===== config.mk =====
export PLATFORM = ihp-sg13g2
export DESIGN_NAME = gates_decoder
export DESIGN_NICKNAME = d
export VERILOG_FILES = /design/src/rtl/gates_decoder.sv
export SDC_FILE = /design/constraint.sdc
export NUM_CORES = 1
export LEC_CHECK = 0
export ABC_AREA = 1
export ABC_CLOCK_PERIOD_IN_PS = 3900
export BUFFER_PORTS_ARGS = -buffer_cell sg13g2_buf_4
export CAP_MARGIN = 40
export CORE_ASPECT_RATIO = 0.6
export CORE_MARGIN = 20
export CORE_UTILIZATION = 55
export CTS_CLUSTER_DIAMETER = 50
export DETAILED_ROUTE_END_ITERATION = 8
export PLACE_DENSITY = 0.87
export SYNTH_ARGS = -nofsm -noshare
export SYNTH_HDL_FRONTEND = slang
export SYNTH_SLANG_ARGS = --single-unit
export TNS_END_PERCENT = 5

===== constraint.sdc =====
create_clock -name clk -period 3.9 [get_ports clk]
set_input_delay 0.195 -clock clk [delete_from_list [all_inputs] [get_ports clk]]
set_output_delay 0.195 -clock clk [all_outputs]
set_load 0.01 [all_outputs]

===== src/rtl/gates_decoder.sv =====
// Receiver-side decoder for the {AND, OR, XOR} gate-bank result vector.
// Classifies each accepted vector, recovers the input popcount and keeps saturating per-class statistics.
module gates_decoder #(
  parameter int CNT_W       = 8,
  parameter bit STOP_ON_ERR = 1'b0
) (
  input  logic             clk,
  input  logic             rst,
  input  logic             clr,
  input  logic             in_valid,
  output logic             in_ready,
  input  logic [0:2]       gate_vec,
  output logic             out_valid,
  input  logic             out_ready,
  output logic [1:0]       out_ones,
  output logic             out_legal,
  output logic             err,
  output logic             halted,
  output logic [CNT_W-1:0] cnt_zero,
  output logic [CNT_W-1:0] cnt_one,
  output logic [CNT_W-1:0] cnt_two,
  output logic [CNT_W-1:0] cnt_err
);

  // State bit 0 mirrors out_valid, bit 1 mirrors halted.
  typedef enum logic [1:0] {
    IDLE      = 2'b00,
    FULL      = 2'b01,
    HALT      = 2'b10,
    HALT_FULL = 2'b11
  } state_e;

  state_e           state_q, state_d;
  logic [1:0]       ones_q;
  logic             legal_q;
  logic             err_q;
  logic [CNT_W-1:0] cnt_q [4];

  logic [1:0] decOnes;
  logic       decLegal;
  logic       accept;
  logic       drain;

  always_comb begin
    decOnes  = 2'd3;
    decLegal = 1'b0;
    case (gate_vec)
      3'b000: begin decOnes = 2'd0; decLegal = 1'b1; end
      3'b011: begin decOnes = 2'd1; decLegal = 1'b1; end
      3'b110: begin decOnes = 2'd2; decLegal = 1'b1; end
      default: begin decOnes = 2'd3; decLegal = 1'b0; end
    endcase
  end

  assign out_valid = (state_q == FULL) || (state_q == HALT_FULL);
  assign halted    = (state_q == HALT) || (state_q == HALT_FULL);
  assign in_ready  = !clr && !halted && (!out_valid || out_ready);
  assign accept    = in_valid && in_ready;
  assign drain     = out_valid && out_ready;

  always_comb begin
    state_d = state_q;
    case (state_q)
      IDLE, FULL: begin
        if (accept) begin
          state_d = (STOP_ON_ERR && !decLegal) ? HALT_FULL : FULL;
        end else if (drain) begin
          state_d = IDLE;
        end
      end
      HALT_FULL: if (drain) state_d = HALT;
      HALT:      state_d = HALT;
      default:   state_d = IDLE;
    endcase
    if (clr) state_d = IDLE;
  end

  always_ff @(posedge clk or posedge rst) begin
    if (rst) begin
      state_q <= IDLE;
    end else begin
      state_q <= state_d;
    end
  end

  // The output data only changes on an accept, so it stays stable under backpressure.
  always_ff @(posedge clk or posedge rst) begin
    if (rst) begin
      ones_q  <= 2'd0;
      legal_q <= 1'b0;
      err_q   <= 1'b0;
      for (int i = 0; i < 4; i++) cnt_q[i] <= '0;
    end else if (clr) begin
      ones_q  <= 2'd0;
      legal_q <= 1'b0;
      err_q   <= 1'b0;
      for (int i = 0; i < 4; i++) cnt_q[i] <= '0;
    end else if (accept) begin
      ones_q  <= decOnes;
      legal_q <= decLegal;
      if (!decLegal) err_q <= 1'b1;
      if (cnt_q[decOnes] != {CNT_W{1'b1}}) cnt_q[decOnes] <= cnt_q[decOnes] + 1'b1;
    end
  end

  assign out_ones  = ones_q;
  assign out_legal = legal_q;
  assign err       = err_q;
  assign cnt_zero  = cnt_q[0];
  assign cnt_one   = cnt_q[1];
  assign cnt_two   = cnt_q[2];
  assign cnt_err   = cnt_q[3];

endmodule


# Word level (Yosys, flattened, before mapping)
# Cells that the tools add are included.
[totals]
regBits = 38
inputBits = 8
output_inout_bits = 39
wordCells = 64
[op_classes]
addsub = 1
magnitude_cmp = 2
n_eq_ne = 9
muxes = 23
bitwise = 1
n_reduce_logical = 20
[op_table]
columns = ["operator", "count"]
rows = [
  ["2-to-1 mux 32 bit", 3],
  ["bitwise mux 32 bit", 1],
  ["2-to-1 mux 8 bit", 3],
  ["binary-select mux 8 bit (select 2 bit)", 1],
  ["demux 8 bit (select 2 bit)", 1],
  ["2-to-1 mux 2 bit", 6],
  ["case mux 2 bit (3 select lines)", 2],
  ["adder 8 x 1 -> 8 bit, second input constant", 1],
  ["!= test 8 bit, second input constant", 1],
  ["2-to-1 mux 1 bit", 6],
  ["AND reduction 2 bit", 3],
  ["logical AND 1 bit", 5],
  ["== test 2 bit, second input constant", 2],
  ["!= test 4 bit, second input constant", 1],
  ["nonzero test 2 bit", 2],
  ["== test 3 x 2 -> 1 bit, second input constant", 1],
  ["== test 3 bit, second input constant", 1],
  [">= comparator 3 bit, second input constant", 1],
  ["zero test 1 bit", 3],
  ["zero test 3 bit", 1],
  ["logical OR 1 bit", 3],
  ["less-than comparator 3 x 1 -> 1 bit, second input constant", 1],
  ["!= test 3 bit, second input constant", 1],
  ["NOT 2 -> 3 bit", 1],
  ["other kinds (5)", 5],
]

# Logic depth before layout (Yosys ltp)
# Gate-level depths: netlist of run 1.
[depth]
depth_word = 11
ltp_mapped = 16
ltp_nobuf = 16

# Worst setup path before layout of run 1
# No wires, ideal clock.
[synth_timing]
path_kind = "input to register"
start = "in gate_vec[0] in the netlist's numbering"
end = "reg cnt_q (netlist bit cnt_err[1])"
arrival_time_ps = 1613
t_required_ps = 3781
path_slack_ps = 2167
stages = 16
cell_sequence = "inv_2 > nand3_1 > inv_2 > a21oi_2 > buf_8 > nand2b_2 > nand3_1 > nand2_2 > nand3_1 > nor3_2 > nand3_1 > nand3_1 > buf_4 > nand2_2 > nand2_1 > nand2_1"
[synth_between]
elab_chain_cells = 11
elab_cells_between_ends = 21
classes_between = "add/sub (1); order compare (2); eq/ne (3); mux (10); bitwise (1); reduce/logical (4)"
[synth_lines]
columns = ["element", "line_no", "source"]
rows = [
  ["start: declaration", "12", "input logic [0:2] gate_vec,"],
  ["== test 3 bit, or another cell as far along", "47", "case (gate_vec)"],
  ["case mux 2 bit (3 select lines) *", "47", ""],
  ["NOT 2 -> 3 bit (not written as such) *", "102", "if (cnt_q[decOnes] != {CNT_W{1'b1}}) cnt_q[decOnes] <= cnt_q[decOnes] + 1'b1;"],
  ["binary-select mux 8 bit (select 2 bit), or another cell as far along", "102", ""],
  ["2-to-1 mux 8 bit (not written as such) or logical AND 1 bit (tied branches)", "102", ""],
  ["2-to-1 mux 8 bit (not written as such)", "102", ""],
  ["adder 8 x 1 -> 8 bit or demux 8 bit (select 2 bit) (tied branches)", "102", ""],
  ["bitwise mux 32 bit", "102", ""],
  ["2-to-1 mux 32 bit", "102", ""],
  ["2-to-1 mux 32 bit", "98", "end else if (accept) begin"],
  ["2-to-1 mux 32 bit", "93", "end else if (clr) begin"],
  ["end: declaration", "37", "logic [CNT_W-1:0] cnt_q [4];"],
]
# Mark *: on every way between the ends. The rest lies on a longest branch, timed or not. The select of a mux whose other input is x is not followed.
# A chain may end at the register's enable or synchronous reset.

# Worst setup path after layout of run 1
[layout_timing]
start = "in gate_vec[1] in the netlist's numbering"
end = "reg cnt_q (netlist bit cnt_err[6])"
# Same word-level chain as after synthesis.

==> results of run 1 <==
[worst min path at each step]
| stage | from | to | slack, ps | cells past startpoint |
|---|---|---|---|---|
| after floorplan | clr | err$_DFFE_PP0P_ | 250 | 1 |
| after global placement | state_q[1]$_DFFE_PP0P_ | state_q[1]$_DFFE_PP0P_ | 290 | 1 |
| after detailed placement | state_q[1]$_DFFE_PP0P_ | state_q[1]$_DFFE_PP0P_ | 290 | 1 |
| after CTS | clr | state_q[1]$_DFFE_PP0P_ | 110 | 2 |
| after global routing | clr | state_q[1]$_DFFE_PP0P_ | 100 | 2 |
| final | clr | state_q[1]$_DFFE_PP0P_ | 120 | 2 |
[kinds of logic after synthesis]
| logic type | count (synthesis) | synth area share (%) |
|---|---|---|
| buffers and inverters | 31 | 6.82 |
| AOI/OAI and AO/OA | 34 | 8.97 |
| and+or+nand+nor | 155 | 33.8 |
| DFF | 38 | 48.9 |
| xor gates and xnor gates | 4 | 1.53 |
[per-layer routing]
layer	track usage [%]	wire length, um	up-vias
Metal3	13.6	4120	24
Metal5	0	0	-
Metal1	-	-	1011
Metal4	0	101	0
Metal2	17.1	3800	918
[through the flow]
stage               cells  area [um^2]
finish                327         4620
global route          327         4620
CTS                   327         4620
detailed placement    316         4480
global placement      316         4480
floorplan             262         3800
[cells in the final DEF (no fill, tap or decap), types with 9 or more instances in the layout]
master | Yosys | routed
nand3_1 | 44 | 44
dfrbpq_1 | 38 | 38
buf_4 | 2 | 55
buf_1 | 2 | 17
o21ai_1 | 17 | 17
a21oi_1 | 9 | 9
nor2_1 | 13 | 13
inv_1 | 14 | 16
nand2_1 | 72 | 72
[cell usage after synthesis, drive strengths merged]
library cell	number	area, um^2
a21oi	11	111
buf	9	118
and2	1	9.07
nor3	5	59.9
nand2	77	577
a21o	6	76.2
o21ai	17	154
xnor2	2	29.0
inv	22	142
dfrbpq	38	1860
nor2b	6	54.4
nor2	15	116
nand3	44	399
nand2b	7	68.9
xor2	2	29.0
[layout make-up]
| cell class | count | share of cell area [%] |
|---|---|---|
| flip-flops and latches | 38 | 40.3 |
| multi-input cells | 193 | 36.4 |
| repair buffers | 63 | 17.1 |
| inverters | 22 | 3.06 |
| clock buffers | 9 | 2.83 |
| clock inverters | 2 | 0.236 |
[critical path, cell delays in order]
cell	delay (ps)
buf_4	80
nand3_1	210
inv_2	160
a21oi_2	130
buf_1	180
nand2b_1	70
nand3_1	90
nand2_1	60
nand3_1	180
nor3_2	190
nand3_1	240
nand3_1	170
buf_1	190
nand2_2	140
nand2_1	60
nand2_1	50
[where the power goes]
group	switching (mW)	internal (mW)	total, mW
Sequential	0.00786	0.547	0.555
Combinational	0.0611	0.0427	0.104
Clock	0.0853	0.0860	0.171
[flip-flops by register name, summed over array words and instances, names as in the netlist]
register and cells:
err 1, cnt_zero 8, out_legal 1, cnt_two 8
cnt_one 8, out_ones 2, state_q 2, cnt_err 8
==> results.py, run 1 <==
metrics = {
    "outcome": {
        "status": "finished clean",
    },
    "global_route": {
        "grt_max_degree": 9,
        "antenna_found_initial": 0,
        "grt_first_pass_wirelength_um": 13200,
        "grt_usage_pct": 7.57,
        "overflow": 0,
        "grt_pass1_vias": 2090,
    },
    "worst_setup_path": {
        "worst_r2r_endpoint": "cnt_err[6]$_DFFE_PP0P_",
        "timing.critical_path.from": "gate_vec[1]",
        "crit_path_end_kind": "flip-flop",
        "r2r_slack_ps": 1920,
        "cp_data_required_time_ps": 4010,
        "crit_fanout": 8,
        "startpoint_type": "input pin",
        "crit_path_end": "cnt_err[6]$_DFFE_PP0P_",
        "arrival_ps": 2370,
        "critPathKind": "in -> reg",
        "r2r_cells": 13,
        "reg2reg_from": "cnt_one[0]$_DFFE_PP0P_",
    },
    "timing": {
        "whs_ps": 122,
        "drv_fanout": 0,
        "tns_ps": 0,
        "max-slew-margin-rel_pct": 88.7,
        "maxSlewViolCount": 0,
        "fin_worst_skew_ps": 3.52,
        "hold_viol": 0,
        "fmax_mhz": 441,
        "setup_violations": 0,
        "post-route-period-util_pct": 58.2,
        "setup_ws_ps": 1630,
        "worstMarginPinSlew_ps": 284,
        "min_period_ps": 2270,
        "rsz0062_at_grt": "no",
    },
    "drt": {
        "viasPerCell": 5.97,
        "dr.pass1.iters": 4,
        "ant_nets": 0,
        "drc": 0,
        "via_count": 1953,
        "wl_per_cell_um": 24.5,
        "drt-initial-drc-count": 129,
        "wl_um": 8030,
    },
    "flow_run": {
        "cap_viol_max_count": 0,
    },
    "cts": {
        "post-cts-setup-buffer-count": 0,
        "cts_tree": "done",
        "post_cts_resized": 0,
        "cts_buffer_depth": 2,
        "cts_root_buf": "buf_4",
        "ctsHtreeMaxLevel": 3,
        "path_clk_slew_ps": 40,
        "cts_sinks": 38,
        "clk_latency_ps": 220,
        "numCtsBuffers": 9,
        "cts_hold_buf": 0,
    },
    "cells_and_area": {
        "multiInputGateArea_um2": 1680,
        "fin_nets": 335,
        "utilization_pct": 71.4,
        "drive_above_1_share_pct": 22.9,
        "areaGrowthSynthToFinish_pct": 21.4,
        "n_fill_cell": 318,
        "seqCellArea_um2": 1860,
        "antenna_cells": 0,
    },
    "floorplan": {
        "dieArea_um2": 15400,
        "start_util_pct": 58.8,
        "core-area_um2": 6470,
        "chipWidth_um": 147,
        "nWellTaps": 0,
        "pin_count": 47,
        "placementRows": 16,
        "die_h_um": 104,
    },
    "yosys": {
        "ys_seq_area_share_pct": 48.9,
        "mappedNetlistNets": 270,
        "synthCells": 262,
        "syn-mean-instance-area_um2": 14.5,
        "synthesis.area_um2": 3800,
        "ys_seq_elements": 38,
        "ys_types": 25,
        "yosys_warnings": 1,
    },
    "pwr": {
        "cellPowerDensity_nw_per_um2": 180,
        "p_leak_nw": 145,
        "ir_worst_vdd_v": 0.00327,
        "p_total_mw": 0.830,
    },
    "placement": {
        "pre_cts_ws_ps": 1470,
        "dp_hpwl_um": 6490,
        "port_buffers": 46,
        "gp_congestion": 0.502,
    },
    "worst_hold_path": {
        "worstHoldPathType": "in -> reg",
    },
}
Note: power is estimated with default switching activity, not from simulation.
==> run 2: changes to the inputs <==
- ABC_CLOCK_PERIOD_IN_PS: 3900 -> 2200
- clock period: 3.9 -> 2.2 ns (I/O delays scaled with it)
==> run 2 against run 1 <==
Via count up 0.92%. Combinational power up 77%. Final cell count up 0.31%. Global-route usage up 0.20 points. Clock-buffer cell count unchanged.
==> results.py, run 2 (synthesis gave the netlist of run 1 again) <==
metrics = {
    "worst_setup_path": {
        "critPathKind": "in -> reg",
        "timing.critical_path.from": "gate_vec[0]",
        "r2r_slack_ps": 430,
        "reg2reg_from": "cnt_one[0]$_DFFE_PP0P_",
        "crit_fanout": 8,
        "r2r_cells": 12,
        "arrival_ps": 2020,
        "startpoint_type": "input pin",
        "crit_path_end_kind": "flip-flop",
        "max_stage_delay_ps": 210,
        "cp_data_required_time_ps": 2310,
        "cp_slowest_cell": "buf_1",
        "worstPathCellList": "buf_4 -> inv_2 -> nand3_1 -> inv_2 -> a21oi_2 -> buf_1 -> o21ai_1 -> nand2_2 -> nand3_1 -> nor3_2 -> nand3_1 -> nand3_1 -> buf_1 -> nand3_1 -> nand2_1",
        "worst_r2r_endpoint": "cnt_err[3]$_DFFE_PP0P_",
        "crit_top_cell": "nand3_1",
    },
    "global_route": {
        "grt_first_pass_wirelength_um": 13400,
        "grt_pass1_vias": 2050,
        "grt_max_degree": 9,
        "antenna_found_initial": 0,
        "grt_usage_pct": 7.78,
        "overflow": 0,
    },
    "timing": {
        "post-route-period-util_pct": 87.1,
        "max-slew-margin-rel_pct": 87.7,
        "drv_fanout": 0,
        "min_period_ps": 1920,
        "tns_ps": 0,
        "worstMarginPinSlew_ps": 309,
        "fin_worst_skew_ps": 6.05,
        "setup_violations": 0,
        "setup_ws_ps": 284,
        "hold_viol": 0,
        "rsz0062_at_grt": "no",
        "fmax_mhz": 522,
        "maxSlewViolCount": 0,
    },
    "placement": {
        "pre_cts_ws_ps": 140,
        "dp_hpwl_um": 6670,
        "postPlaceCellArea_um2": 4490,
        "port_buffers": 46,
        "gp_congestion": 0.503,
    },
    "cts": {
        "cts_sinks": 38,
        "numCtsBuffers": 9,
        "cts_root_buf": "buf_4",
        "cts_tree": "done",
        "clk_latency_ps": 220,
        "post-cts-setup-buffer-count": 0,
        "ctsHtreeMaxLevel": 3,
        "cts_hold_buf": 0,
        "post_cts_resized": 0,
        "path_clk_slew_ps": 40,
        "cts_buffer_depth": 2,
    },
    "drt": {
        "dr.pass1.iters": 4,
        "ant_nets": 0,
        "wl_um": 8200,
        "drc": 0,
        "drt-initial-drc-count": 145,
        "viasPerCell": 6.01,
        "wl_per_cell_um": 25.0,
        "via_count": 1971,
    },
    "cells_and_area": {
        "drive_above_1_share_pct": 23.2,
        "multiInputGateArea_um2": 1680,
        "seqCellArea_um2": 1860,
        "fin_nets": 336,
        "final_cell_mix": "nand2_1 (72), buf_4 (55), nand3_1 (44), dfrbpq_1 (38)",
        "layout_commonest_cell": "nand2_1",
        "areaGrowthSynthToFinish_pct": 21.6,
        "stdcell_area_um2": 4630,
        "utilization_pct": 71.5,
        "antenna_cells": 0,
        "n_fill_cell": 318,
    },
    "floorplan": {
        "pin_count": 47,
        "die_h_um": 104,
        "placementRows": 16,
        "core-area_um2": 6470,
        "nWellTaps": 0,
        "start_util_pct": 58.8,
        "chipWidth_um": 147,
        "dieArea_um2": 15400,
    },
    "worst_hold_path": {
        "worstHoldStart": "clr",
        "worstHoldEndpoint": "state_q[1]$_DFFE_PP0P_",
        "holdPathStages": 2,
        "worstHoldPathType": "in -> reg",
    },
    "flow_run": {
        "cap_viol_max_count": 0,
    },
    "pwr": {
        "p_leak_nw": 144,
        "ir_worst_vdd_v": 0.00449,
        "cellPowerDensity_nw_per_um2": 318,
        "p_total_mw": 1.47,
    },
    "outcome": {
        "status": "finished clean",
    },
}
[run 2: final cells by class]
class | count | area share, %
clock inverter | 2 | 0.235
clock buffer | 9 | 2.82
inverter | 22 | 3.06
multi-input combinational | 193 | 36.4
sequential | 38 | 40.2
timing repair buffer | 64 | 17.3
[run 2: worst max-delay path, delay by kind of cell]
family | cells | cell delay [ps]
AND/OR/NAND/NOR | 8 | 1010
buffers and inverters | 5 | 600
AO/OA/AOI/OAI | 2 | 300
[run 2: through the flow]
stage	instances	hold WS [ps]
after floorplan	262	163
after global placement	317	263
after detailed placement	317	265
after CTS	328	17.6
after global routing	328	9.44
final	328	28.3
[run 2: routing by layer]
| metal | track usage, % | wire [um] |
|---|---|---|
| Metal5 | 0 | 0 |
| Metal4 | 0 | 238 |
| Metal3 | 13.3 | 4120 |
| Metal2 | 18.5 | 3850 |
[run 2: power breakdown]
group          switching (mW)  total (mW)  internal (mW)
combinational           0.108       0.184         0.0758
sequential             0.0145       0.984          0.969
clock                   0.150       0.302          0.152
total                   0.273        1.47           1.20
[run 2: how the worst max path moves through the flow]
| stage | end | slack [ps] | cells past startpoint |
|---|---|---|---|
| CTS | cnt_err[3]$_DFFE_PP0P_ | 360 | 15 |
| global placement | cnt_err[5]$_DFFE_PP0P_ | 270 | 15 |
| detailed placement | cnt_err[3]$_DFFE_PP0P_ | 140 | 15 |
| finish | cnt_err[3]$_DFFE_PP0P_ | 280 | 15 |
| global route | cnt_one[1]$_DFFE_PP0P_ | 140 | 14 |
| floorplan | cnt_err[1]$_DFFE_PP0P_ | 550 | 16 |
==> run 3: changes to the inputs <==
- CTS_BUF_LIST: default -> sg13g2_buf_16
- RECOVER_POWER: default -> 25
==> run 3 against run 2 <==
First-iteration DRC count down 12%. Via count up 2.7%. Power rose by 35%. Combinational power barely moved. Wire length up 5.5%. Non-clock buffer count did not move. Worst hold slack improved by 70 ps. Critical path depth unchanged.
==> results.py, run 3 (synthesis gave the netlist of run 1 again) <==
metrics = {
    "cts": {
        "post_cts_resized": 0,
        "cts_buffer_depth": 2,
        "cts_root_buf": "buf_16",
        "cts_sinks": 38,
        "ctsHtreeMaxLevel": 3,
        "path_clk_slew_ps": 20,
        "cts_hold_buf": 0,
        "cts_tree": "done",
        "post-cts-setup-buffer-count": 0,
        "clk_latency_ps": 160,
        "numCtsBuffers": 9,
    },
    "timing": {
        "drv_fanout": 0,
        "worstMarginPinSlew_ps": 310,
        "rsz0062_at_grt": "no",
        "setup_ws_ps": 195,
        "hold_viol": 0,
        "max-slew-margin-rel_pct": 87.6,
        "setup_violations": 0,
        "tns_ps": 0,
        "min_period_ps": 2010,
        "post-route-period-util_pct": 91.1,
        "whs_ps": 98.8,
        "maxSlewViolCount": 0,
        "fin_worst_skew_ps": 2.60,
        "fmax_mhz": 499,
    },
    "cells_and_area": {
        "layout_commonest_cell": "nand2_1",
        "drive_above_1_share_pct": 19.2,
        "antenna_cells": 0,
        "fin_nets": 336,
        "final_cell_mix": "nand2_1 (72), nand3_1 (44), dfrbpq_1 (38), buf_4 (33), buf_1 (21)",
        "n_fill_cell": 293,
        "areaGrowthSynthToFinish_pct": 28.2,
    },
    "pwr": {
        "p_total_mw": 1.99,
        "p_leak_nw": 136,
        "ir_worst_vdd_v": 0.00486,
        "cellPowerDensity_nw_per_um2": 408,
    },
    "drt": {
        "dr.pass1.iters": 4,
        "ant_nets": 0,
        "wl_per_cell_um": 26.4,
        "wl_metal2_um": 4160,
        "wl_um": 8650,
        "via_count": 2024,
        "drt-initial-drc-count": 128,
        "wl_metal3_um": 4090,
        "viasPerCell": 6.17,
        "route.metal4.wl_um": 344,
        "drc": 0,
    },
    "worst_hold_path": {
        "worstHoldStart": "clr",
        "worstHoldEndpoint": "state_q[1]$_DFFE_PP0P_",
        "worstHoldPathType": "in -> reg",
        "holdPathStages": 2,
    },
    "worst_setup_path": {
        "crit_top_cell": "nand3_1",
        "max_stage_delay_ps": 220,
        "crit_path_end_kind": "flip-flop",
        "reg2reg_from": "cnt_one[0]$_DFFE_PP0P_",
        "arrival_ps": 2040,
        "crit_fanout": 8,
        "cp_slowest_cell": "nand3_1",
        "startpoint_type": "input pin",
        "worstPathCellList": "buf_4 -> inv_2 -> nand3_1 -> inv_2 -> a21oi_2 -> buf_1 -> o21ai_1 -> nand2_2 -> nand3_1 -> nor3_2 -> nand3_1 -> nand3_1 -> buf_1 -> nand3_1 -> nand2_1",
        "r2r_cells": 12,
        "r2r_slack_ps": 410,
        "cp_data_required_time_ps": 2240,
        "worst_r2r_endpoint": "cnt_one[0]$_DFFE_PP0P_",
        "critPathKind": "in -> reg",
    },
    "floorplan": {
        "core-area_um2": 6470,
        "start_util_pct": 58.8,
        "pin_count": 47,
        "placementRows": 16,
        "die_h_um": 104,
        "chipWidth_um": 147,
        "dieArea_um2": 15400,
        "nWellTaps": 0,
    },
    "placement": {
        "port_buffers": 46,
        "pre_cts_ws_ps": 140,
        "gp_congestion": 0.503,
        "dp_hpwl_um": 6670,
    },
    "global_route": {
        "overflow": 0,
        "antenna_found_initial": 0,
        "grt_pass1_vias": 2113,
        "grt_max_degree": 9,
        "grt_first_pass_wirelength_um": 14000,
        "grt_usage_pct": 8.21,
    },
    "flow_run": {
        "cap_viol_max_count": 0,
    },
    "outcome": {
        "status": "finished clean",
    },
}
-- run 3: cell count changes in the layout (fill, tap and decap cells not counted) --
cell / previous run / this run
buf_1: 17 / 21
buf_16: 0 / 9
buf_4: 55 / 33
dlygate4sd2_1: 0 / 9
-- run 3: layout make-up --
cell class              instances  area [um^2]  share of cell area (%)
flip-flops and latches         38         1860                    38.2
multi-input cells             193         1680                    34.5
repair buffers                 64          771                    15.8
clock buffers                   9          408                    8.37
inverters                      22          142                    2.90
clock inverters                 2         10.9                   0.223
-- run 3: worst max-delay path: cells and delay by family --
| kind | cells | cell delay (ps) |
|---|---|---|
| AOI/OAI and AO/OA | 2 | 290 |
| and+or+nand+nor | 8 | 1040 |
| buffers and inverters | 5 | 600 |
-- run 3: worst max path at each step --
stage | startpoint | end | depth (start not counted)
2_1_floorplan | gate_vec[0] | cnt_err[1]$_DFFE_PP0P_ | 16
3_3_place_gp | gate_vec[0] | cnt_err[5]$_DFFE_PP0P_ | 15
3_5_place_dp | gate_vec[0] | cnt_err[3]$_DFFE_PP0P_ | 15
4_1_cts | gate_vec[0] | cnt_one[0]$_DFFE_PP0P_ | 15
5_1_grt | gate_vec[0] | cnt_one[0]$_DFFE_PP0P_ | 15
6_report | gate_vec[0] | cnt_one[0]$_DFFE_PP0P_ | 15
-- run 3: routing by layer --
| metal | GRT usage, % | up-vias | part of all wire, % |
|---|---|---|---|
| Metal4 | 0.154 | 5 | 4.0 |
| Metal1 | - | 1015 | - |
| Metal2 | 20.1 | 945 | 48 |
| Metal5 | 0 | - | 0.65 |
| Metal3 | 13.5 | 59 | 47 |
-- run 3: where the power goes --
part / internal (mW) / switching (mW) / total (mW)
Combinational: 0.0723 / 0.111 / 0.183
Sequential: 0.974 / 0.0137 / 0.987
Clock: 0.595 / 0.221 / 0.817
-- run 3: stage by stage --
stage | utilization (%) | std cells | cell area [um^2]
after floorplan | - | 262 | 3800
after global placement | 69.3 | 317 | 4490
after detailed placement | 69.3 | 317 | 4490
after CTS | 75.8 | 328 | 4910
after global routing | 75.3 | 328 | 4880
final | 75.3 | 328 | 4880
